$ cat config.mk
export PLATFORM = asap7
export DESIGN_NAME = addsub_arbiter
export DESIGN_NICKNAME = d
export VERILOG_FILES = /design/src/rtl/addsub_arbiter.sv
export SDC_FILE = /design/constraint.sdc
export NUM_CORES = 1
export LEC_CHECK = 0
export BUFFER_PORTS_ARGS = -buffer_cell BUFx3_ASAP7_75t_R
export CAP_MARGIN = 20
export CORE_ASPECT_RATIO = 1.25
export CORE_MARGIN = 2
export CORE_UTILIZATION = 30
export CORNER = BC
export CTS_BUF_LIST = BUFx4_ASAP7_75t_R BUFx8_ASAP7_75t_R BUFx16f_ASAP7_75t_R
export DETAILED_ROUTE_END_ITERATION = 8
export GPL_TIMING_DRIVEN = 0
export PLACE_DENSITY = 0.54
export SYNTH_ARGS = -nofsm -noshare
export SYNTH_HDL_FRONTEND = slang
export SYNTH_SLANG_ARGS = --single-unit
$ cat constraint.sdc
# times in ps, capacitances in fF
create_clock -name clk -period 280 [get_ports clk]
set_clock_uncertainty 10 [all_clocks]
set_input_delay 14 -clock clk [delete_from_list [all_inputs] [get_ports clk]]
set_output_delay 14 -clock clk [all_outputs]
set_load 5 [all_outputs]
$ cat src/rtl/addsub_arbiter.sv
// Round-robin arbiter sharing one combinational add/subtract unit between N_REQ requesters.
// Registers the winner's operands toward the unit, captures its result and returns it with the winner's ID.
module addsub_arbiter #(
  parameter int N_REQ = 4,
  parameter int WIDTH = 14,
  parameter int ID_W  = 2
) (
  input  logic                   clk,
  input  logic                   rst_n,
  input  logic [N_REQ-1:0]       req,
  input  logic [N_REQ*WIDTH-1:0] a_bus,
  input  logic [N_REQ*WIDTH-1:0] b_bus,
  input  logic [N_REQ-1:0]       oper_bus,
  output logic [N_REQ-1:0]       gnt,
  output logic [WIDTH-1:0]       au_a,
  output logic [WIDTH-1:0]       au_b,
  output logic                   au_oper,
  input  logic [WIDTH-1:0]       au_c,
  output logic                   res_valid,
  input  logic                   res_ready,
  output logic [WIDTH-1:0]       res_data,
  output logic [ID_W-1:0]        res_id,
  output logic                   busy
);

  typedef enum logic [1:0] {
    IDLE = 2'd0,
    EXEC = 2'd1,
    DONE = 2'd2
  } state_t;

  state_t          state, state_nxt;
  logic [ID_W-1:0] rr_ptr;
  logic [ID_W-1:0] win_id;
  logic [ID_W-1:0] winner;

  logic [WIDTH-1:0] a_arr [N_REQ];
  logic [WIDTH-1:0] b_arr [N_REQ];

  for (genvar i = 0; i < N_REQ; i++) begin : g_unpack
    assign a_arr[i] = a_bus[i*WIDTH +: WIDTH];
    assign b_arr[i] = b_bus[i*WIDTH +: WIDTH];
  end

  // Scanning offsets from farthest to nearest lets the closest asserted request overwrite the others.
  function automatic logic [ID_W-1:0] pick(input logic [N_REQ-1:0] r,
                                           input logic [ID_W-1:0]  ptr);
    logic [ID_W-1:0] sel;
    int              idx;
    sel = ptr;
    for (int k = N_REQ - 1; k >= 0; k--) begin
      idx = (int'(ptr) + k) % N_REQ;
      if (r[ID_W'(idx)]) sel = ID_W'(idx);
    end
    return sel;
  endfunction

  assign winner = pick(req, rr_ptr);
  assign busy   = (state != IDLE);

  // NOTE: sequential state uses non-blocking assignments so every register samples pre-edge values.
  always_ff @(posedge clk or negedge rst_n) begin
    if (!rst_n) state <= IDLE;
    else        state <= state_nxt;
  end

  // NOTE: the default assignment first keeps this block purely combinational (no inferred latch).
  always_comb begin
    state_nxt = state;
    unique case (state)
      IDLE:    if (|req) state_nxt = EXEC;
      EXEC:    state_nxt = DONE;
      DONE:    if (res_ready) state_nxt = IDLE;
      default: state_nxt = IDLE;
    endcase
  end

  always_ff @(posedge clk or negedge rst_n) begin
    if (!rst_n) begin
      rr_ptr    <= '0;
      win_id    <= '0;
      gnt       <= '0;
      au_a      <= '0;
      au_b      <= '0;
      au_oper   <= 1'b0;
      res_valid <= 1'b0;
      res_data  <= '0;
      res_id    <= '0;
    end else begin
      unique case (state)
        IDLE: begin
          if (|req) begin
            au_a    <= a_arr[winner];
            au_b    <= b_arr[winner];
            au_oper <= oper_bus[winner];
            gnt     <= N_REQ'(1) << winner;
            win_id  <= winner;
          end
        end
        EXEC: begin
          res_data  <= au_c;
          res_id    <= win_id;
          res_valid <= 1'b1;
          gnt       <= '0;
        end
        DONE: begin
          if (res_ready) begin
            res_valid <= 1'b0;
            rr_ptr    <= (win_id == ID_W'(N_REQ - 1)) ? '0 : win_id + 1'b1;
          end
        end
        default: ;
      endcase
    end
  end

endmodule
# Word level (Yosys, flattened, before mapping)
# Cells that the tools add are included.
# totals
reg_bits	56
in_bits	137
out_inout_bits	51
elab_cells	69
# op_classes
addsub	4
magnitude_cmp	6
n_eq_ne	5
shift	1
mux	32
bitwise	1
reduce_logical	10
# op_table
cell	count
$bmux W14 S2	2
$mux W14	4
$lt A2 B4 Y1 const B	4
$mux W2	7
$bmux W1 S2	5
$mux W1	10
$reduce_and A2 Y1	5
$pmux W4 S2	1
$pmux W2 S3	1
$reduce_bool A2 Y1	3
$add A2 B1 Y2 const B	2
$add A2 B2 Y2 const B	2
$eq A2 B2 Y1 const B	2
$mux W4	1
$ne A2 B2 Y1 const B	2
$reduce_or A4 Y1	1
$shl A1 B2 Y4 const A	1
$ge A3 B3 Y1 const B	1
$lt A2 B3 Y1 const B	1
$not A2 Y3	1
$eq A2 B1 Y1 const B	1
$logic_not A2 Y1	1
$pmux W1 S2	1

# Depth between registers and ports, before layout
# Gate-level depths: netlist (run 1).
# logic_depth
depth_word	12
ltp_mapped	8
mapped_depth_nobuf	6

# Worst setup path after synthesis (run 1)
# Ideal clock, no wire load.
# synth_path
path_kind	reg2reg
from	register rr_ptr[1]
to	register au_a[0]
setup_time_ps	14.7
t_arrival_ps	191.8
required_time_ps	255.3
path_slack_ps	63.5
stages_incl_launch_ff	9
path_buffers	2
cell_sequence	DFFASRHQNx1 BUFx3 INVx1 AO32x1 AOI221x1 NOR2x2 BUFx6f AO221x1 OA22x2
# synth_between
elab_chain_cells	12
# synth_lines
item	line	source
from (decl)	33	logic [ID_W-1:0] rr_ptr;
from (signal assigned)	109	rr_ptr <= (win_id == ID_W'(N_REQ - 1)) ? '0 : win_id + 1'b1;
$add A2 B2 Y2	52	idx = (int'(ptr) + k) % N_REQ;
$bmux W1 S2	53	if (r[ID_W'(idx)]) sel = ID_W'(idx);
$mux W1 (not written as such) (2 in a row)	53	
$mux W2 (3 in a row)	53	
$mux W2 (*)	53	
$not A2 Y3 (not written as such) (*)	93	au_a <= a_arr[winner];
$bmux W14 S2 (*)	93	
$mux W14 (not written as such) (*) (2 in a row)	93	
to (signal assigned)	93	
to (decl)	15	output logic [WIDTH-1:0] au_a,
# Every way passes the cells marked *; elsewhere a longest branch is shown, timed or not. The select of a mux whose other input is x is not followed.
# A chain may end at the register's enable or synchronous reset.

# Worst setup path in the final report (run 1)
# layout_path
from	register rr_ptr[1]
to	register au_a[1]
# The elaborated chain is that of the path after synthesis.

==> results.md, run 1 <==
Floorplan:
- The initial core utilization is between 30% and 40%.
- The y dimension of the die is about 19 um.
- Row generation in the floorplan step produced 53 rows.
- The region available for standard cell placement spans between 150 and 200 um^2.
- approximately 190 I/O pins were placed.
- From left edge to right edge, the die measures 15.6 um.
- The floorplan die area is between 200 and 300 um^2.

Power:
- IR analysis of the VDD net gives a maximum drop of between 5000 and 6000 uV.
- In this run the power density over the cells is ~30,000 nW/um^2.
- The overall power of the completed layout is about 2.6 mW.
- The leakage power is between 40 and 50 nW.

Route:
- Before antenna repair, the detailed router went through 4 iterations.
- The via count normalized by instance count is slightly below 6.
- The post-route DRC violation count is 0.
- The M2 routed wirelength after detailed routing is 623 um.
- The routed design uses a little over 800 um of M3 wire.
- The detail route stage leaves a number of antenna-violating nets equal to 0.
- For this block, the via count after detailed routing is about 5,200.
- The routed wire length is 1.80 mm.
- Dividing the detail-routed wire length by the instance count gives 2.02 um.
- The number of violations reported at the end of detailed-routing iteration 0 is 130.
- In the detailed route, the total length drawn on M4 is 151 um.

Synthesis:
- After Yosys synthesis, and, or, nand and nor cells account for ~18% of the synthesized area.
- The cell count after synthesis came out at between 300 and 400.
- By area, the combinational part of the netlist is dominated by compound AO/OA/AOI/OAI gates.
- The cell area that synthesis handed to floorplanning was 50.6 um^2.
- The part of the Yosys area used for sequential elements is between 40% and 50%.
- The top cell type's share of synthesized area is a little over two fifths.
- By area the synthesized netlist is led by DFFASRHQNx1 (42%), AND2x2 (9.3%), AO221x1 (8.4%), OA22x2 (7.8%), OA21x2 (6.1%).
- The netlist uses 28 different library cells.
- The synthesized-area fraction occupied by ao, oa, aoi and oai cells is about 30%.
- The synthesis warning total is 1.
- The xor and xnor fraction of the mapped netlist area is less than 1%.
- The largest total area in the synthesized netlist belongs to DFFASRHQNx1.
- The register bit total from synthesis is between 50 and 60.
- A synthesized cell averages 0.138 um^2.
- The synthesized netlist devotes 0% of its cell area to adder and majority cells.

Worst setup path:
- The data required time at the worst endpoint is 304 ps.
- The category of the worst setup path capture point is a flip-flop.
- For flop-to-flop paths, the worst setup slack is ~17 ps.
- The top fanout value on the critical path is 10.
- Data arrives at the worst endpoint at around 290 ps.
- The worst setup path is launched from a flip-flop.
- By startpoint and endpoint, the worst setup path is classified as reg -> reg.

GRT:
- The global-route wire length before repair is approximately 2.7 mm.
- The aggregate global routing overflow is 0.
- Entering global routing, the biggest net connects 57 pins.
- For this run, the total global-route usage over all layers was measured as about 7.3%.
- The via count of the first global-routing pass is 4,849.

Clock network:
- Clock tree synthesis selected as its root buffer the cell BUFx4.
- TritonCTS built the clock tree.
- The count of cells resized by post-cts repair is 0.
- The clock tree synthesis step divided the H-tree into 2 levels.
- The later pin in the worst-skew pair is clocked with a latency of ~46 ps.
- In this run the deepest clock path goes through 2 buffers.
- After clock tree synthesis, the clock-pin slew on the worst setup and hold paths is approximately 24 ps.
- The clock net sink count is 56.
- The total clock buffers created by CTS is 5.

Final layout:
- The multi-input combinational cells in the finished layout cover a total of 24.5 um^2.
- In the layout the commonest cells are BUFx3 (193), BUFx2 (187), INVx1 (56), DFFASRHQNx1 (56), TIEHIx1 (56).
- Relative to the synthesized area, the layout overhead comes to 69.1%.
- The share of cells above drive strength 1 is ~64%.
- The flip-flop and latch area is 21.2 um^2.
- The most common cell after layout, fill and taps aside is BUFx3.
- The post-layout net count is roughly 920.
- The final antenna diode count is 0.
- The total of fill cells in the finished design is 903.

Job:
- The max-capacitance violation count is 0.

STA:
- At the pin with the least slew margin, the transition time is 220 ps.
- The final setup violation count is 0.
- The hold violation count in the final report came to 0.
- The final-report max-slew violation count was 0.
- In the finished design, the share of the clock period the worst path needs comes to 94.1%.
- The sum of negative setup slack is 0 ps.
- Measured against its own limit, the worst slew margin works out to 31.3%.
- Timing would allow up to 3800 MHz.
- Setup repair after global routing left no endpoint under its margin.
- After layout, the minimum clock period comes to 263 ps.

Run status:
- The flow ran to the end, and the final reports show no timing, DRC or antenna violations.

Place:
- The global placer's final weighted congestion is ~0.56.
- The quantity of I/O buffers inserted on ports is 184.
- The detailed placer's ending HPWL is about 1.4 mm.

Hold path:
- The tightest min-delay check is of the in -> reg type.
path summary, 6_finish.rpt:
kind                                  startpoint                       end  cells past startpoint
setup / recovery           rr_ptr[1]$_DFFE_PN0P_       au_a[1]$_DFFE_PN0P_                     12
hold / removal                            req[2]     win_id[1]$_DFFE_PN0P_                      5
setup reg to reg           rr_ptr[1]$_DFFE_PN0P_       au_a[1]$_DFFE_PN0P_                     12
hold reg to reg            win_id[1]$_DFFE_PN0P_     win_id[1]$_DFFE_PN0P_                      1
max in group asynchronous                  rst_n  res_data[11]$_DFFE_PN0P_                      3
min in group asynchronous                  rst_n       au_b[1]$_DFFE_PN0P_                      3
flip-flops by register name, indices dropped and copies added (netlist names):
register and flops:
au_a 14, au_b 14, au_oper 1, gnt 4, res_data 14, res_id 2, res_valid 1, rr_ptr 2
state 2, win_id 2
cells in the mapped netlist:
cell type     n
AO32x1        1
AO221x1      29
NAND2x1      16
NAND3x1       1
DFFASRHQNx1  56
AO22x1        1
BUFx2        17
TIEHIx1       1
OR3x1         2
OA21x2       30
OA22x2       27
AOI221x1      3
BUFx6f        3
BUFx3         7
AO21x1       27
AOI22x1       2
AND3x1       15
OR2x2         1
BUFx4f        1
NOR2x1        9
INVx1        56
AOI21x1       3
OR4x1         1
NOR2x2        1
AND2x2       54
OAI22x1       1
XOR2x2        1
AOI211x1      1
logic make-up after synthesis:
logic type	Yosys count
compound gates	125
simple gates	100
buf+inv	84
flops	56
xor+xnor	1
other cells	1
through the flow:
| stage | util [%] | cells | hold slack (ps) | area (um^2) | worst slack [ps] |
|---|---|---|---|---|---|
| global route | 51.7 | 892 | 0.464 | 85.6 | 6.58 |
| floorplan | - | 422 | -12.9 | 53.0 | 63.5 |
| CTS | 50.7 | 868 | -12.4 | 83.8 | 11.9 |
| global placement | 43.7 | 712 | 20.6 | 72.2 | 43.3 |
| detailed placement | 43.7 | 712 | 20.9 | 72.2 | 39.9 |
| finish | 51.7 | 892 | 0.541 | 85.6 | 16.6 |
final cells by class:
class                      count  area share (%)
timing repair buffer         356            33.5
multi-input combinational    226            28.6
sequential                    56            24.8
tap                          106            3.61
inverter                      56            2.86
tie                           56            2.86
buffer                        28            2.81
clock buffer                   6           0.716
clock inverter                 2           0.222
power by group:
group	leakage [nW]	internal, mW	switching [mW]
Sequential	6.63	0.537	0.0618
Combinational	38.7	0.959	0.890
Clock	0.603	0.0572	0.104
worst max-delay path, stage by stage, from the launching register on:
cell         delay [ps]
DFFASRHQNx1          42
BUFx3                20
INVx1                13
AO32x1               25
AOI221x1             23
BUFx3                20
BUFx3                20
NAND2x1               8
AO21x1               15
BUFx2                14
AOI22x1               9
BUFx2                15
BUFx2                12
repair_timing:
action | CTS | global route
setup buffers | 0 | 2
hold endpoints to repair | 103 | 9
setup endpoints to repair | 0 | 1
hold buffers | 148 | 22
layer usage:
layer,up-vias,share of wire [%],global-route usage [%]
M4,144,8.4,2.22
M5,4,12,5.23
M2,2694,35,14.4
M3,337,45,14.0
M1,2038,-,-
M6,0,0,0
M7,-,0,0
(Power assumes the default switching activity.)
==> run 2, diff against run 1 <==
CTS_BUF_LIST = BUFx4_ASAP7_75t_R   (was BUFx4_ASAP7_75t_R BUFx8_ASAP7_75t_R BUFx16f_ASAP7_75t_R)
SKIP_CTS_REPAIR_TIMING = 1   (was not set)
==> run 2 against run 1 <==
The flow now finishes with violations (hold timing); sequential cell count unchanged; critical path depth down 2; combinational power fell by 4%; wire length is 0.89% higher; die area did not move; cell count decreased by 3.0%; critical path type unchanged; critical endpoint is now au_b[0]$_DFFE_PN0P_; largest power group unchanged.
==> results.md, run 2 (same netlist as run 1, synthesis figures left out) <==
Run status:
- The run finished, with violations left.
- The final reports fail on hold timing.

Worst setup path:
- The top fanout value on the critical path is 10.
- The data required time at the worst endpoint is ~300 ps.
- Data arrives at the worst endpoint at approximately 290 ps.
- The delay of the slowest critical-path stage is 42 ps.
- In this design, the critical path's most frequently occurring cell is BUFx2.
- The critical setup path kind is reg -> reg.
- STA classifies the critical path endpoint as a flip-flop.
- The number of buffers and inverters on the critical path is 5.
- The family of cells with the greatest summed delay on the critical path is compound AO/OA/AOI/OAI gates.
- STA classifies the critical path startpoint as a flip-flop.
- On the critical path, the stage with the largest delay is an instance of DFFASRHQNx1.
- The total number of cells along the worst setup path is 10.
- The length in cells of the worst reg-to-reg path is 10.
- Traced cell by cell, the critical path runs through BUFx3, INVx1, AO32x1, AOI221x1, NOR2x2, BUFx6f, AO221x1, BUFx2, OA22x2, BUFx2.

Power:
- The power density over cell area is slightly above 30,000 nW/um^2.
- The analysis attributes to cell leakage a power of 44.6 nW.
- The clock share of power is approximately 6.4%.
- Sequential cells burn 23.6% of the power.
- The internal power summed over all cells is between 1 and 1.5 mW.
- Net switching is between 40 and 50% of the power.
- The peak supply drop is about 5500 uV.
- The power spent charging and discharging nets is 1.04 mW.
- The combinational share of power is ~70%.
- The overall power of the completed layout is around 2.5 mW.

STA:
- For the pin with the worst max-slew slack, the measured transition is just over 100 ps.
- The worst-case headroom to the max-slew limit is just under 70%.
- The hold violation count in the final report was 13.
- The fraction of the cycle the final worst path needs is a little over nine tenths.
- Setup violations remaining at the end of the flow were counted as 0.
- The final-report max-slew violation count was 0.
- Final hold analysis gives a worst-case slack of -11.9 ps.
- Setup repair after global routing left no endpoint under its margin.
- The routed design could run at a clock period as short as 267 ps.
- The sum of negative setup slack is 0 ps.
- The achievable clock frequency is 3750 MHz.

Final layout:
- The number of antenna diodes in the final layout is 0.
- The layout overhead on the synthesized area is 65.2%.
- The top cell types in the final layout, fill and taps aside, are BUFx3 (191), BUFx2 (162), INVx1 (56), DFFASRHQNx1 (56), TIEHIx1 (56).
- The largest registers in the layout are au_a (14), au_b (14), res_data (14).
- Leaving out fill and tap cells, the most frequent cell in the layout is BUFx3.
- The net count of the finished layout is around 900.
- The share of cells above drive strength 1 is a little over three fifths.

Floorplan:
- The area of the core is about 170 um^2.
- The die is 18.5 um tall.
- The number of ports placed on the die boundary is 188.
- The floorplan step defined a die boundary enclosing 289 um^2.
- The number of standard-cell rows in the floorplan is 53.
- The die boundary width is approximately 16 um.
- The initial utilization of the core area, before any placement, comes to 30.6%.

Clock network:
- The TritonCTS clock tree is built.
- The latest clock arrival within the worst-skew pair is approximately 46 ps.
- Clock-pin slew was measured on the worst setup and hold paths at roughly 24 ps.
- Clock tree synthesis found a total of 56 sinks.
- Counting along the longest clock path gives a buffer depth of 2.
- Clock tree synthesis inserted a total of 5 buffers.
- The number of H-tree levels is 2.
- The cell at the root of the clock tree is BUFx4.

GRT:
- The maximum number of pins on one net before global-route repair is 57.
- The via count of the first global-routing pass is slightly above 4,000.
- The M4 capacity usage during global routing is approximately 2.6%.
- In the global route stage, overall resource usage came out at under 10%.
- The global-route wire length before repair is ~2.5 mm.
- The M2 demand-to-capacity share in global routing is about 14%.
- The M3 layer usage reported by global route is 12.5%.
- The aggregate global routing overflow is 0.
- The global-route layer with the greatest usage is M2.

Route:
- After detailed routing, the average wire length per cell comes to 2.10 um.
- In the routed layout, each cell is associated on average with a via count of 5.99.
- The post-route DRC violation count is 0.
- Once detail routing completed, the nets flagged for antenna violations numbered 0.
- The routed wire length is approximately 1.8 mm.
- The pre-antenna-repair detailed-routing pass consisted of 4 iterations.
- The detailed router placed a little over 5,000 vias in this run.
- The number of violations reported at the end of detailed-routing iteration 0 is 84.

Place:
- At the end of routability-driven placement, the weighted congestion stood at about 0.56.
- The quantity of I/O buffers inserted on ports is roughly 180.
- The detailed placer's ending HPWL is 1.38 mm.

Hold path:
- The instance count along the most critical hold path is 3.
- The class of the tightest hold or removal check is in -> reg.

Job:
- Across the run, the number of max-cap violations was 0.
[run 2: path summary, 6_finish.rpt]
check                                      start                    end  slack (ps)
hold reg to reg            win_id[1]$_DFFE_PN0P_  win_id[1]$_DFFE_PN0P_          37
max in group asynchronous                  rst_n    au_a[8]$_DFFE_PN0P_         195
setup reg to reg           rr_ptr[1]$_DFFE_PN0P_    au_b[0]$_DFFE_PN0P_          13
setup / recovery           rr_ptr[1]$_DFFE_PN0P_    au_b[0]$_DFFE_PN0P_          13
min in group asynchronous                  rst_n   au_b[11]$_DFFE_PN0P_        -0.4
hold / removal                         a_bus[30]    au_a[2]$_DFFE_PN0P_         -12
[run 2: worst register-to-register path: stages, from the launching register on]
cell	delay [ps]
DFFASRHQNx1	42
BUFx3	21
INVx1	15
AO32x1	24
AOI221x1	29
NOR2x2	29
BUFx6f	24
AO221x1	20
BUFx2	14
OA22x2	15
BUFx2	12
[run 2: layer usage]
| layer | share of wire, % | wire length [um] |
|---|---|---|
| M2 | 35 | 630 |
| M3 | 44 | 796 |
| M4 | 8.3 | 151 |
| M5 | 13 | 236 |
| M6 | 0 | 0 |
| M7 | 0 | 0 |
[run 2: final cells by class]
type | count | area (um^2)
Fill cell | 916 | 81.8
Timing Repair Buffer | 329 | 26.7
Multi-Input combinational cell | 226 | 24.5
Sequential cell | 56 | 21.2
Tap cell | 106 | 3.09
Inverter | 56 | 2.45
Tie cell | 56 | 2.45
Buffer | 28 | 2.41
Clock buffer | 6 | 0.612
Clock inverter | 2 | 0.190
[run 2: metrics by stage]
step | cell area [um^2] | util [%] | setup WS (ps) | std cells
finish | 83.6 | 50.5 | 13.2 | 865
global route | 83.6 | 50.5 | 1.98 | 865
floorplan | 53.0 | - | 63.5 | 422
detailed placement | 72.2 | 43.7 | 39.9 | 712
CTS | 73.0 | 44.1 | 35.4 | 720
global placement | 72.2 | 43.7 | 43.3 | 712
[run 2: power by group through the flow]
stage / clock network [mW] / registers [mW] / logic, mW
6_report: 0.163 / 0.598 / 1.77
5_1_grt: 0.172 / 0.606 / 1.85
4_1_cts: 0.166 / 0.599 / 1.55
3_5_place_dp: 0 / 0.609 / 1.55
3_3_place_gp: 0 / 0.609 / 1.54
2_1_floorplan: 0 / 0.602 / 1.14
